<file path="config.mk">
export PLATFORM = asap7
export DESIGN_NAME = hazard_forward_unit
export DESIGN_NICKNAME = d
export VERILOG_FILES = /design/src/rtl/hazard_pkg.sv /design/src/rtl/forward_mux3.sv /design/src/rtl/hazard_forward_unit.sv
export SDC_FILE = /design/constraint.sdc
export NUM_CORES = 1
export LEC_CHECK = 0
export BUFFER_PORTS_ARGS = -buffer_cell BUFx2_ASAP7_75t_R
export CORE_MARGIN = 1.2
export CORE_UTILIZATION = 61
export CORNER = BC
export CTS_BUF_LIST = BUFx4_ASAP7_75t_R BUFx8_ASAP7_75t_R
export DETAILED_ROUTE_END_ITERATION = 10
export GPL_ROUTABILITY_DRIVEN = 0
export HOLD_SLACK_MARGIN = 2.0
export PLACE_DENSITY = 0.89
export SLEW_MARGIN = 20
export SYNTH_ARGS = -nofsm -noshare
export SYNTH_HDL_FRONTEND = slang
export SYNTH_HIERARCHICAL = 1
export SYNTH_MINIMUM_KEEP_SIZE = 0
export SYNTH_SLANG_ARGS = --single-unit
</file>
<file path="constraint.sdc">
# times in ps, capacitances in fF
create_clock -name clk -period 370 [get_ports clk]
set_input_delay 37 -clock clk [delete_from_list [all_inputs] [get_ports clk]]
set_output_delay 37 -clock clk [all_outputs]
set_load 2 [all_outputs]
</file>
<file path="src/rtl/hazard_pkg.sv">
// Shared types and constants for the E-stage hazard/forwarding unit.
// Forward select codes, hazard FSM states and the x0 register constant.
package hazard_pkg;

    typedef enum logic [1:0] {
        FWD_RF = 2'b00,
        FWD_W  = 2'b01,
        FWD_M  = 2'b10
    } fwd_sel_e;

    typedef enum logic [1:0] {
        IDLE    = 2'b00,
        LDSTALL = 2'b01,
        MCWAIT  = 2'b10
    } hz_state_e;

    localparam int unsigned REG_ZERO = 0;

    // Width of the load-use stall down-counter (covers LOAD_STALL_CYC up to 3).
    localparam int unsigned LDCNT_W = 2;

    // M-stage hit outranks W-stage hit, so the code 2'b11 is never produced.
    function automatic fwd_sel_e pick_source(input logic hit_m, input logic hit_w);
        fwd_sel_e sel;
        if (hit_m) begin
            sel = FWD_M;
        end else if (hit_w) begin
            sel = FWD_W;
        end else begin
            sel = FWD_RF;
        end
        return sel;
    endfunction

endpackage

</file>
<file path="src/rtl/forward_mux3.sv">
// Combinational 3:1 operand mux for E-stage forwarding.
// Selects register-file, W-stage or M-stage value by forward code.
module forward_mux3
    import hazard_pkg::*;
#(
    parameter int XLEN = 32
) (
    input  fwd_sel_e        sel,
    input  logic [XLEN-1:0] rf_val,
    input  logic [XLEN-1:0] w_val,
    input  logic [XLEN-1:0] m_val,
    output logic [XLEN-1:0] y
);

    always_comb begin
        y = rf_val;
        case (sel)
            FWD_W:   y = w_val;
            FWD_M:   y = m_val;
            default: y = rf_val;
        endcase
    end

endmodule

</file>
<file path="src/rtl/hazard_forward_unit.sv">
// E-stage forwarding, load-use stall, branch flush and multi-cycle-op stall.
// Optional saturating stall counter enabled by defining HAZARD_PERF_CNT_EN.
module hazard_forward_unit
    import hazard_pkg::*;
#(
    parameter int XLEN           = 32,
    parameter int REG_AW         = 5,
    parameter int LOAD_STALL_CYC = 1,
    parameter int CNT_W          = 16
) (
    input  logic              clk,
    input  logic              rst,
    input  logic [REG_AW-1:0] Rs1D,
    input  logic [REG_AW-1:0] Rs2D,
    input  logic [REG_AW-1:0] Rs1E,
    input  logic [REG_AW-1:0] Rs2E,
    input  logic [REG_AW-1:0] RdE,
    input  logic [REG_AW-1:0] RdM,
    input  logic [REG_AW-1:0] RdW,
    input  logic              RegWriteM,
    input  logic              RegWriteW,
    input  logic              LoadE,
    input  logic              PCSrcE,
    input  logic              MultiStartE,
    input  logic              MultiDoneE,
    input  logic [XLEN-1:0]   RD1E,
    input  logic [XLEN-1:0]   RD2E,
    input  logic [XLEN-1:0]   ALUResultM,
    input  logic [XLEN-1:0]   ResultW,
    output logic [XLEN-1:0]   SrcAE,
    output logic [XLEN-1:0]   SrcBE,
    output logic [1:0]        ForwardAE,
    output logic [1:0]        ForwardBE,
    output logic              StallF,
    output logic              StallD,
    output logic              StallE,
    output logic              FlushD,
    output logic              FlushE
`ifdef HAZARD_PERF_CNT_EN
    ,
    output logic [CNT_W-1:0]  StallCount
`endif
);

    localparam logic [REG_AW-1:0] X0 = REG_AW'(REG_ZERO);

    hz_state_e           state;
    hz_state_e           state_next;
    logic [LDCNT_W-1:0]  cnt;
    logic [LDCNT_W-1:0]  cnt_next;
    logic [XLEN-1:0]     hold_a;
    logic [XLEN-1:0]     hold_b;
    logic                capture;

    logic                hit_m_a;
    logic                hit_w_a;
    logic                hit_m_b;
    logic                hit_w_b;
    fwd_sel_e            fwd_a;
    fwd_sel_e            fwd_b;
    logic [XLEN-1:0]     mux_a;
    logic [XLEN-1:0]     mux_b;
    logic                load_use;

    logic                stall_f;
    logic                stall_d;
    logic                stall_e;
    logic                flush_d;
    logic                flush_e;

    // x0 is hard-wired zero, so a write to it must never be forwarded.
    assign hit_m_a = RegWriteM && (RdM != X0) && (RdM == Rs1E);
    assign hit_w_a = RegWriteW && (RdW != X0) && (RdW == Rs1E);
    assign hit_m_b = RegWriteM && (RdM != X0) && (RdM == Rs2E);
    assign hit_w_b = RegWriteW && (RdW != X0) && (RdW == Rs2E);

    assign fwd_a = pick_source(hit_m_a, hit_w_a);
    assign fwd_b = pick_source(hit_m_b, hit_w_b);

    assign ForwardAE = fwd_a;
    assign ForwardBE = fwd_b;

    forward_mux3 #(.XLEN(XLEN)) u_mux_a (
        .sel    (fwd_a),
        .rf_val (RD1E),
        .w_val  (ResultW),
        .m_val  (ALUResultM),
        .y      (mux_a)
    );

    forward_mux3 #(.XLEN(XLEN)) u_mux_b (
        .sel    (fwd_b),
        .rf_val (RD2E),
        .w_val  (ResultW),
        .m_val  (ALUResultM),
        .y      (mux_b)
    );

    // M/W sources retire while E waits, so the operands captured at issue are replayed.
    assign SrcAE = (state == MCWAIT) ? hold_a : mux_a;
    assign SrcBE = (state == MCWAIT) ? hold_b : mux_b;

    assign load_use = LoadE && (RdE != X0) && ((RdE == Rs1D) || (RdE == Rs2D));

    always_ff @(posedge clk or posedge rst) begin
        if (rst) begin
            state  <= IDLE;
            cnt    <= '0;
            hold_a <= '0;
            hold_b <= '0;
        end else begin
            state <= state_next;
            cnt   <= cnt_next;
            if (capture) begin
                hold_a <= mux_a;
                hold_b <= mux_b;
            end
        end
    end

    // A taken branch outranks a load-use hazard: the hazard's consumer is being flushed anyway.
    always_comb begin
        state_next = state;
        cnt_next   = cnt;
        capture    = 1'b0;
        stall_f    = 1'b0;
        stall_d    = 1'b0;
        stall_e    = 1'b0;
        flush_d    = 1'b0;
        flush_e    = 1'b0;
        if (!rst) begin
            case (state)
                IDLE: begin
                    if (PCSrcE) begin
                        flush_d = 1'b1;
                        flush_e = 1'b1;
                    end else if (load_use) begin
                        stall_f = 1'b1;
                        stall_d = 1'b1;
                        flush_e = 1'b1;
                        if (LOAD_STALL_CYC > 1) begin
                            state_next = LDSTALL;
                            cnt_next   = LDCNT_W'(LOAD_STALL_CYC - 1);
                        end
                    end else if (MultiStartE && !MultiDoneE) begin
                        state_next = MCWAIT;
                        capture    = 1'b1;
                    end
                end
                LDSTALL: begin
                    stall_f  = 1'b1;
                    stall_d  = 1'b1;
                    flush_e  = 1'b1;
                    cnt_next = cnt - LDCNT_W'(1);
                    if (cnt == LDCNT_W'(1)) begin
                        state_next = IDLE;
                    end
                end
                MCWAIT: begin
                    stall_f = 1'b1;
                    stall_d = 1'b1;
                    stall_e = 1'b1;
                    if (MultiDoneE) begin
                        state_next = IDLE;
                    end
                end
                default: begin
                    state_next = IDLE;
                    cnt_next   = '0;
                end
            endcase
        end
    end

    assign StallF = stall_f;
    assign StallD = stall_d;
    assign StallE = stall_e;
    assign FlushD = flush_d;
    assign FlushE = flush_e;

`ifdef HAZARD_PERF_CNT_EN
    logic [CNT_W-1:0] stall_count;

    always_ff @(posedge clk or posedge rst) begin
        if (rst) begin
            stall_count <= '0;
        end else if (stall_f && (stall_count != {CNT_W{1'b1}})) begin
            stall_count <= stall_count + CNT_W'(1);
        end
    end

    assign StallCount = stall_count;
`else
    logic [CNT_W-1:0] unused_cnt_w;
    assign unused_cnt_w = '0;
`endif

endmodule

</file>
* Word-level counts from Yosys, hierarchy flattened
Index checks and enable logic that the tools add are counted.
Word-level totals: register bits after elaboration 68, input port bits 171, output and inout port bits 73, logic and storage cells 76
Operators by class: $add $sub $neg 1, equality and inequality tests 18, mux-type cells 32, bitwise gates (word level) 2, reduce and logical (&&, ||, !) cells 19
Operator list (count):
- one-hot mux 32 bit (2 select lines) | 2
- two-way mux 32 bit | 2
- == test 5 bit | 6
- two-way mux 1 bit | 17
- nonzero test 5 bit | 3
- two-way mux 2 bit | 7
- inequality test 2 bit (second input constant) | 5
- logical AND 1 bit | 9
- == test 2 x 1 -> 1 bit (second input constant) | 4
- == test 2 bit (second input constant) | 3
- one-hot mux 2 bit (3 select lines) | 1
- AND reduction 6 bit | 1
- one-hot mux 1 bit (2 select lines) | 2
- one-hot mux 2 bit (2 select lines) | 1
- OR reduction 2 bit | 2
- logical NOT 2 bit | 1
- NOT 1 bit | 2
- AND reduction 2 bit | 1
- subtractor 2 x 1 -> 2 bit (second input constant) | 1
- logical NOT 1 bit | 1
- logical OR 1 bit | 1

* Depth between registers and ports, before layout
Gate-level depths: netlist of run 1.
word-level depth 8, depth in mapped cells 11, gate-level depth less buffers 9

* Hierarchy
The synthesis of run 1 kept the hierarchy.
By module, submodules not included:
- hazard_forward_unit | times used 1, cells an instance 641, area each 85.235 um^2, sequential area each 24.640 um^2
- forward_mux3 | times used 2, cells an instance 214, area each 19.960 um^2, sequential area each 0.000 um^2

* Least setup slack after synthesis of run 1
No wires, ideal clock.
path type input to output, from input port rst, to output port FlushE, data arrival time 244.7 ps, data required time 333.0 ps, path slack 88.3 ps, stages 2, path buffers 0, path through INVx1 > OA211x2
On the way: cells in the longest elaborated chain, start to end 1
RTL lines:
- start, declared | line hazard_forward_unit.sv:12 | input logic rst,
- two-way mux 1 bit | line hazard_forward_unit.sv:131 | if (!rst) begin
- end, declared | line hazard_forward_unit.sv:38 | output logic FlushE
No other way between the ends.

* Worst setup path after layout of run 1
from input port RdM[4], to output port SrcAE[15]
On the way: cells in the longest elaborated chain, start to end 7, elaborated cells between the ends (all ways) 9, those cells by class eq/ne: 3; mux: 3; reduce/logical: 3
RTL lines:
- start, declared | line hazard_forward_unit.sv:18 | input logic [REG_AW-1:0] RdM,
- nonzero test 5 bit | line hazard_forward_unit.sv:72 | assign hit_m_a = RegWriteM && (RdM != X0) && (RdM == Rs1E);
- logical AND 1 bit | line hazard_forward_unit.sv:72
- logical AND 1 bit (*) | line hazard_forward_unit.sv:72
- two-way mux 2 bit (*) | line hazard_pkg.sv:25 | if (hit_m) begin
- == test 2 bit / == test 2 x 1 -> 1 bit (equally long branches) | line forward_mux3.sv:17 | case (sel)
- one-hot mux 32 bit (2 select lines) (*) | line forward_mux3.sv:17
- named net mux_a[15] | line hazard_forward_unit.sv:61 | logic [XLEN-1:0] mux_a;
- two-way mux 32 bit (*) | line hazard_forward_unit.sv:100 | assign SrcAE = (state == MCWAIT) ? hold_a : mux_a;
- end, declared | line hazard_forward_unit.sv:30 | output logic [XLEN-1:0] SrcAE,
The timed path passes the listed nets; every way through them passes the cells marked *.

==> results by group, run 1 <==
Outcome
  – Outcome: completed

Global route
  – First-pass GRT wire length: 4.970 mm
  – Number of global-route vias before repair: 9890
  – GR Util All Layers: 13.64%
  – GRT overflow: 0
  – Largest net degree at the start of global routing: 129

Logic synthesis
  – Syn_area_per_cell: 0.1171 sq um
  – Cell variety after synth: 25
  – #FFs+latches synth: 65
  – YS warnings: 34
  – Mapped Cells: 1069
  – Seq/Total Area, Yosys: 19.69%
  – Synth Cell Area: 125.2 sq um

STA
  – Worst Tran Pin Value: 206.1 ps
  – Max Clk Rate: 2757 MHz
  – Final Skew: 2.617 ps
  – RSZ-0062 raised after global routing: false
  – Final period util: 98.05%
  – Worst rel slew slack: 35.59%
  – Period minus WS final: 362.8 ps
  – Total Neg Setup Slack: 0 ps
  – Final Setup Violations: 0
  – Slew Viols, Final: 0
  – Count of final hold-check violations: 0

Worst setup path
  – Reg-to-reg endpoint: hold_b[6]
  – Critical Path AT: 326 ps
  – CP required: 333 ps
  – Crit Path Max Fanout: 96
  – Worst R2R Start: state[1]
  – R2R depth: 5
  – Crit start category: primary input
  – Worst reg-to-reg setup slack: 76 ps
  – Worst path slowest cell: AND4x2
  – Worst path top cell family by delay: simple AND/OR/NAND/NOR gates
  – CP bufs+invs: 3
  – Crit path largest cell delay: 31 ps
  – Setup CP Type: in2out
  – Worst Setup End Kind: output port
  – CP Cell Sequence: BUFx2, OR4x1, OA21x2, NAND2x1, AND4x2, BUFx24, NOR2x1, AO21x1, AOI21x1, OA21x2, BUFx2

Floorplanning
  – CORE AREA: 200.2 sq um
  – Overall die width: 16.72 um
  – I/O pins: 244
  – Die area: 279.7 sq um
  – Height of the die: 16.72 um
  – Row count: 52
  – Starting Density: 62.53%

CTS
  – Number of H-tree levels: 3
  – Post-CTS Hold Buffers: 0
  – Clock transition at path regs: 17 ps
  – Clock tree buffer depth: 2
  – Root buffer cell: BUFx4
  – Insertion delay to the later sink of the worst-skew pair: 47 ps
  – Post-CTS Resized: 0
  – CTS buffer count: 9
  – CTS Sinks: 65
  – TritonCTS clock tree: done
  – Post-CTS setup buffers: 0

Finish
  – ANT cells: 0
  – Most frequent cells in the layout: BUFx2 (243), NAND2x1 (196), AO21x1 (129), OA211x2 (129), INVx1 (67)
  – Non-Filler Instances: 1407
  – Share of cells above drive strength 1: 44.13%
  – Leading cell type in the layout, fill and taps excluded: BUFx2
  – Fin nets: 1469
  – Area Growth Syn to Fin: 13.16%

Power and ir drop
  – Internal power: 929.6 uW
  – Sequential share of power: 40.0%
  – Lkg Pwr: 85.88 nW
  – Combinational power share: 47.2%
  – Cell area power density: 10680 nW/um^2
  – Clk pwr share: 12.8%
  – Switching Fraction: 38.56%
  – Net switching power: 583.5 uW
  – VDD IR max: 3.201 mV

Hold path
  – Min-Delay Path Class: in2reg
  – HP Start: MultiDoneE
  – Hold Crit Depth: 3
  – Hold path endpoint: state[1]

Drt
  – Final wirelength: 3.225 mm
  – DRC violations left: 0
  – Vias: 10740
  – Routed WL per cell: 2.292 um
  – Starting DRT DRC Count: 298
  – Pre-antenna DRT Iters: 6
  – Routed Antenna Nets: 0
  – DR vias/cell: 7.633

Job
  – MaxCap Viol Count: 0

Place
  – Post-DP HPWL: 2.378 mm
  – Port Buffers: 243
  – Placed cell count: 1390
-- Yosys cell counts --
cell type,instances,area (sq um)
AND4x1,4,0.4082
XOR2x2,10,1.604
BUFx4f,10,1.166
NOR2x1,66,5.774
AOI21x1,66,7.698
AO21x1,129,11.28
NAND3x1,64,10.26
AO22x1,1,0.1312
INVx1,69,3.018
DFFASRHQNx1,65,24.64
TIEHIx1,1,0.04374
BUFx2,63,4.593
OA21x2,66,6.736
OR5x1,4,0.4666
BUFx6f,20,2.916
OA211x2,129,15.05
OR2x2,64,5.599
XNOR2x2,20,3.208
AND3x1,1,0.08748
NAND2x1,196,17.15
INVx4,2,0.1750
AND5x1,2,0.2333
BUFx12f,8,2.100
OR4x1,2,0.2041
BUFx3,7,0.6124
-- routing by layer --
| layer | up-vias | global-route usage [%] | wire [um] |
|---|---|---|---|
| M1 | 4039 | - | - |
| M6 | 0 | 0 | 0 |
| M3 | 957 | 26.22 | 1516 |
| M4 | 139 | 5.900 | 530 |
| M5 | 0 | 3.896 | 131 |
| M7 | - | 0 | 0 |
| M2 | 5605 | 30.77 | 1046 |
-- flip-flops by register name (all words and copies together) (netlist names) --
register / flops
state: 1
hold_a: 32
hold_b: 32
-- logic make-up (layout without fill, tap and decap cells) --
kind of cell / after synthesis / after routing / synth area share (%)
and+or+nand+nor: 403 / 403 / 32.11
AOI/OAI and AO/OA: 391 / 391 / 32.68
buffers and inverters: 179 / 349 / 11.65
DFF: 65 / 65 / 19.69
xor gates and xnor gates: 30 / 30 / 3.844
other: 1 / 65 / 0.03495
-- worst reg2reg max path, stage delays in order (launching register included) --
cell	delay (ps)
DFFASRHQNx1	62
INVx3	10
OR5x2	57
BUFx6f	40
OR2x2	97
OA211x2	24
-- final cells by class --
type	instances	area, sq um
multi-input cells	824	85.95
fillers	1075	58.52
flip-flops and latches	65	24.64
repair buffers	262	20.31
inverters	71	3.237
well taps	104	3.033
tie cells	65	2.843
clock buffers	11	1.268
clock inverters	5	0.3499
-- worst max-delay path by stage --
stage                     startpoint         to  slack (ps)  cells past startpoint
after floorplan                  rst     FlushE          88                      2
after global placement        RdM[4]  SrcBE[14]          57                     11
after global routing          RdM[4]  SrcAE[19]          13                     11
after detailed placement      RdM[4]   SrcBE[3]          54                     11
final                         RdM[4]  SrcAE[15]           7                     11
after CTS                     RdM[4]   SrcBE[3]          54                     11
-- through the flow --
stage / hold slack [ps] / worst slack (ps) / cell area [sq um] / util (%) / total power, mW
floorplan: 46.66 / 88.31 / 128.0 / - / 1.158
global placement: 53.51 / 56.84 / 139.7 / 69.79 / 1.305
detailed placement: 54.06 / 54.35 / 139.7 / 69.79 / 1.321
CTS: 7.276 / 53.94 / 141.3 / 70.60 / 1.508
global route: 7.987 / 12.57 / 141.6 / 70.76 / 1.556
finish: 8.645 / 7.233 / 141.6 / 70.76 / 1.513
-- power by group through the flow --
stage	logic, mW	clock network [mW]	registers, mW
floorplan	0.563	0	0.596
global placement	0.699	0	0.606
detailed placement	0.710	0	0.611
CTS	0.711	0.193	0.604
global route	0.743	0.200	0.613
finish	0.714	0.194	0.606
Note: power is estimated with default switching activity, not from simulation.
==> inputs of run 2 (changes only) <==
- ABC_AREA: unset -> 1
==> results by group, run 2 <==
Outcome
  – Outcome: completed

Floorplanning
  – I/O pins: 244
  – Starting Density: 62.00%
  – Die area: 275.9 sq um
  – Overall die width: 16.61 um
  – CORE AREA: 198.6 sq um
  – Height of the die: 16.61 um
  – Row count: 52

Global route
  – First-pass GRT wire length: 4.182 mm
  – Layer with the highest usage: M3
  – GRT overflow: 0
  – Largest net degree at the start of global routing: 134
  – Number of global-route vias before repair: 8962
  – GR Util M3: 24.43%
  – GRT M2 Usage: 24.10%
  – GRT M4 Usage: 2.833%
  – GR Util All Layers: 11.47%

Worst setup path
  – Worst path top cell family by delay: simple AND/OR/NAND/NOR gates
  – CP required: 333 ps
  – Worst path slowest cell: AND3x1
  – Critical Path AT: 301 ps
  – CP Cell Sequence: BUFx2, XNOR2x2, AND3x1, AND3x1, NOR2x1, INVx2, NAND2x2, BUFx3, NOR2x1, NOR2x1, NAND2x1, AO21x1, BUFx2
  – Crit Path Max Fanout: 9
  – Crit start category: primary input
  – Crit path largest cell delay: 36 ps
  – CP bufs+invs: 4
  – Setup CP Type: in2out
  – CP dominant cell by count: NOR2x1
  – Worst Setup End Kind: output port

Finish
  – Non-Filler Instances: 1439
  – Leading cell type in the layout, fill and taps excluded: NOR2x1
  – Fin nets: 1501
  – Largest registers: hold_a x32, hold_b x32, state x1
  – ANT cells: 0
  – Most frequent cells in the layout: NOR2x1 (266), BUFx2 (243), INVx1 (196)
  – Share of cells above drive strength 1: 31.31%
  – Area Growth Syn to Fin: 15.54%

Logic synthesis
  – Yosys top cell area share: 20.01%
  – Biggest area consumer among synthesized cells: DFFASRHQNx1
  – Mapped Cells: 1052
  – Syn_area_per_cell: 0.1171 sq um
  – YS warnings: 34
  – Synth Cell Area: 123.2 sq um
  – Top post-synthesis cells by count: NOR2x1 (266), INVx1 (197), NAND2x1 (138), OAI21x1 (66)
  – Top post-synthesis cells by area: DFFASRHQNx1 (20%), NOR2x1 (19%), NAND2x1 (9.8%)
  – Ys flop type: DFFASRHQNx1
  – FFs w/ async S/R, synth: 100.0%
  – Seq/Total Area, Yosys: 20.01%
  – Cell variety after synth: 35
  – #FFs+latches synth: 65
  – Top-count cell post-synth: NOR2x1

Power and ir drop
  – Cell area power density: 9373 nW/um^2
  – VDD IR max: 4.429 mV
  – Lkg Pwr: 79.79 nW

Place
  – Setup WS pre-CTS: 35.71 ps
  – Placed cell count: 1423
  – Port Buffers: 243
  – Post-DP HPWL: 2.036 mm

CTS
  – CTS Sinks: 65
  – CTS buffer count: 9
  – Post-CTS setup buffers: 0
  – TritonCTS clock tree: done
  – Insertion delay to the later sink of the worst-skew pair: 46 ps
  – Clock transition at path regs: 16 ps
  – Post-CTS Hold Buffers: 0
  – Root buffer cell: BUFx4
  – Clock tree buffer depth: 2
  – Post-CTS Resized: 0
  – Number of H-tree levels: 3

STA
  – RSZ-0062 raised after global routing: false
  – Worst Tran Pin Value: 218.6 ps
  – Slew Viols, Final: 0
  – Max Clk Rate: 2956 MHz
  – Worst rel slew slack: 31.70%
  – Final period util: 91.42%
  – Final Setup Violations: 0
  – Count of final hold-check violations: 0
  – Total Neg Setup Slack: 0 ps
  – Period minus WS final: 338.3 ps
  – Setup ws final: 31.75 ps
  – Final Skew: 2.426 ps

Drt
  – Starting DRT DRC Count: 144
  – Pre-antenna DRT Iters: 3
  – DR vias/cell: 6.269
  – Final wirelength: 2.582 mm
  – Routed WL per cell: 1.794 um
  – DRC violations left: 0
  – Vias: 9021
  – Routed Antenna Nets: 0

Hold path
  – Min-Delay Path Class: in2reg

Job
  – MaxCap Viol Count: 0
## run 2: cell types whose count changed after synthesis, moves of 12 or more
cell	before	now
OAI21x1	0	66
OR2x2	64	0
NAND3x2	0	33
NAND2x1	196	138
AOI21x1	66	3
NAND2x2	0	64
OA21x2	66	1
NAND3x1	64	33
INVx1	69	197
NOR2x1	66	266
BUFx2	63	24
AO21x1	129	65
BUFx6f	20	8
OA211x2	129	0
## run 2: kinds of logic after synthesis
kind of cell | share of synthesized area, %
compound gates | 11.41
xor+xnor | 4.510
buf+inv | 14.41
flops | 20.01
other cells | 0.03552
simple gates | 49.63
## run 2: path summary, 6_finish.rpt
path | slack [ps] | start | endpoint | cells past startpoint
hold reg to reg | 48 | hold_a[15] | hold_a[15] | 3
hold / removal | 11 | MultiDoneE | state[1] | 3
min in group asynchronous | 42 | rst | hold_a[19] | 3
max in group asynchronous | 289 | rst | hold_b[8] | 3
setup / recovery | 32 | RdM[2] | SrcAE[18] | 13
setup reg to reg | 146 | state[1] | hold_a[0] | 4
## run 2: worst min-delay path: cells and delay by family
family / cells / cell delay (ps)
AO/OA/AOI/OAI: 2 / 22
buffers and inverters: 1 / 11
## run 2: area by class of cell
| type | instances | area [sq um] |
|---|---|---|
| multi-input cells | 719 | 80.73 |
| fillers | 1091 | 56.34 |
| flip-flops and latches | 65 | 24.64 |
| repair buffers | 267 | 20.28 |
| inverters | 203 | 8.996 |
| well taps | 104 | 3.033 |
| tie cells | 65 | 2.843 |
| clock buffers | 14 | 1.648 |
| clock inverters | 2 | 0.1312 |
## run 2: metal layers
| metal | vias to the layer above | wire length (um) |
|---|---|---|
| M1 | 3564 | - |
| M2 | 4723 | 864 |
| M3 | 584 | 1300 |
| M4 | 150 | 272 |
| M5 | 0 | 144 |
| M6 | 0 | 0 |
| M7 | - | 0 |
## run 2: per-stage QoR
stage	hold slack [ps]	utilization (%)	power [mW]	instance area, sq um
finish	11.33	71.64	1.334	142.3
global route	8.366	71.64	1.381	142.3
CTS	9.093	71.64	1.336	142.3
detailed placement	47.94	70.74	1.134	140.5
global placement	47.33	70.74	1.123	140.5
floorplan	46.02	-	0.9831	126.0
## run 2: report_power, final
group	switching (mW)	internal [mW]	leakage, nW
Clock	0.0964	0.109	1.38
Combinational	0.400	0.317	71.1
Sequential	0.0646	0.347	7.29
Total	0.560	0.773	79.8
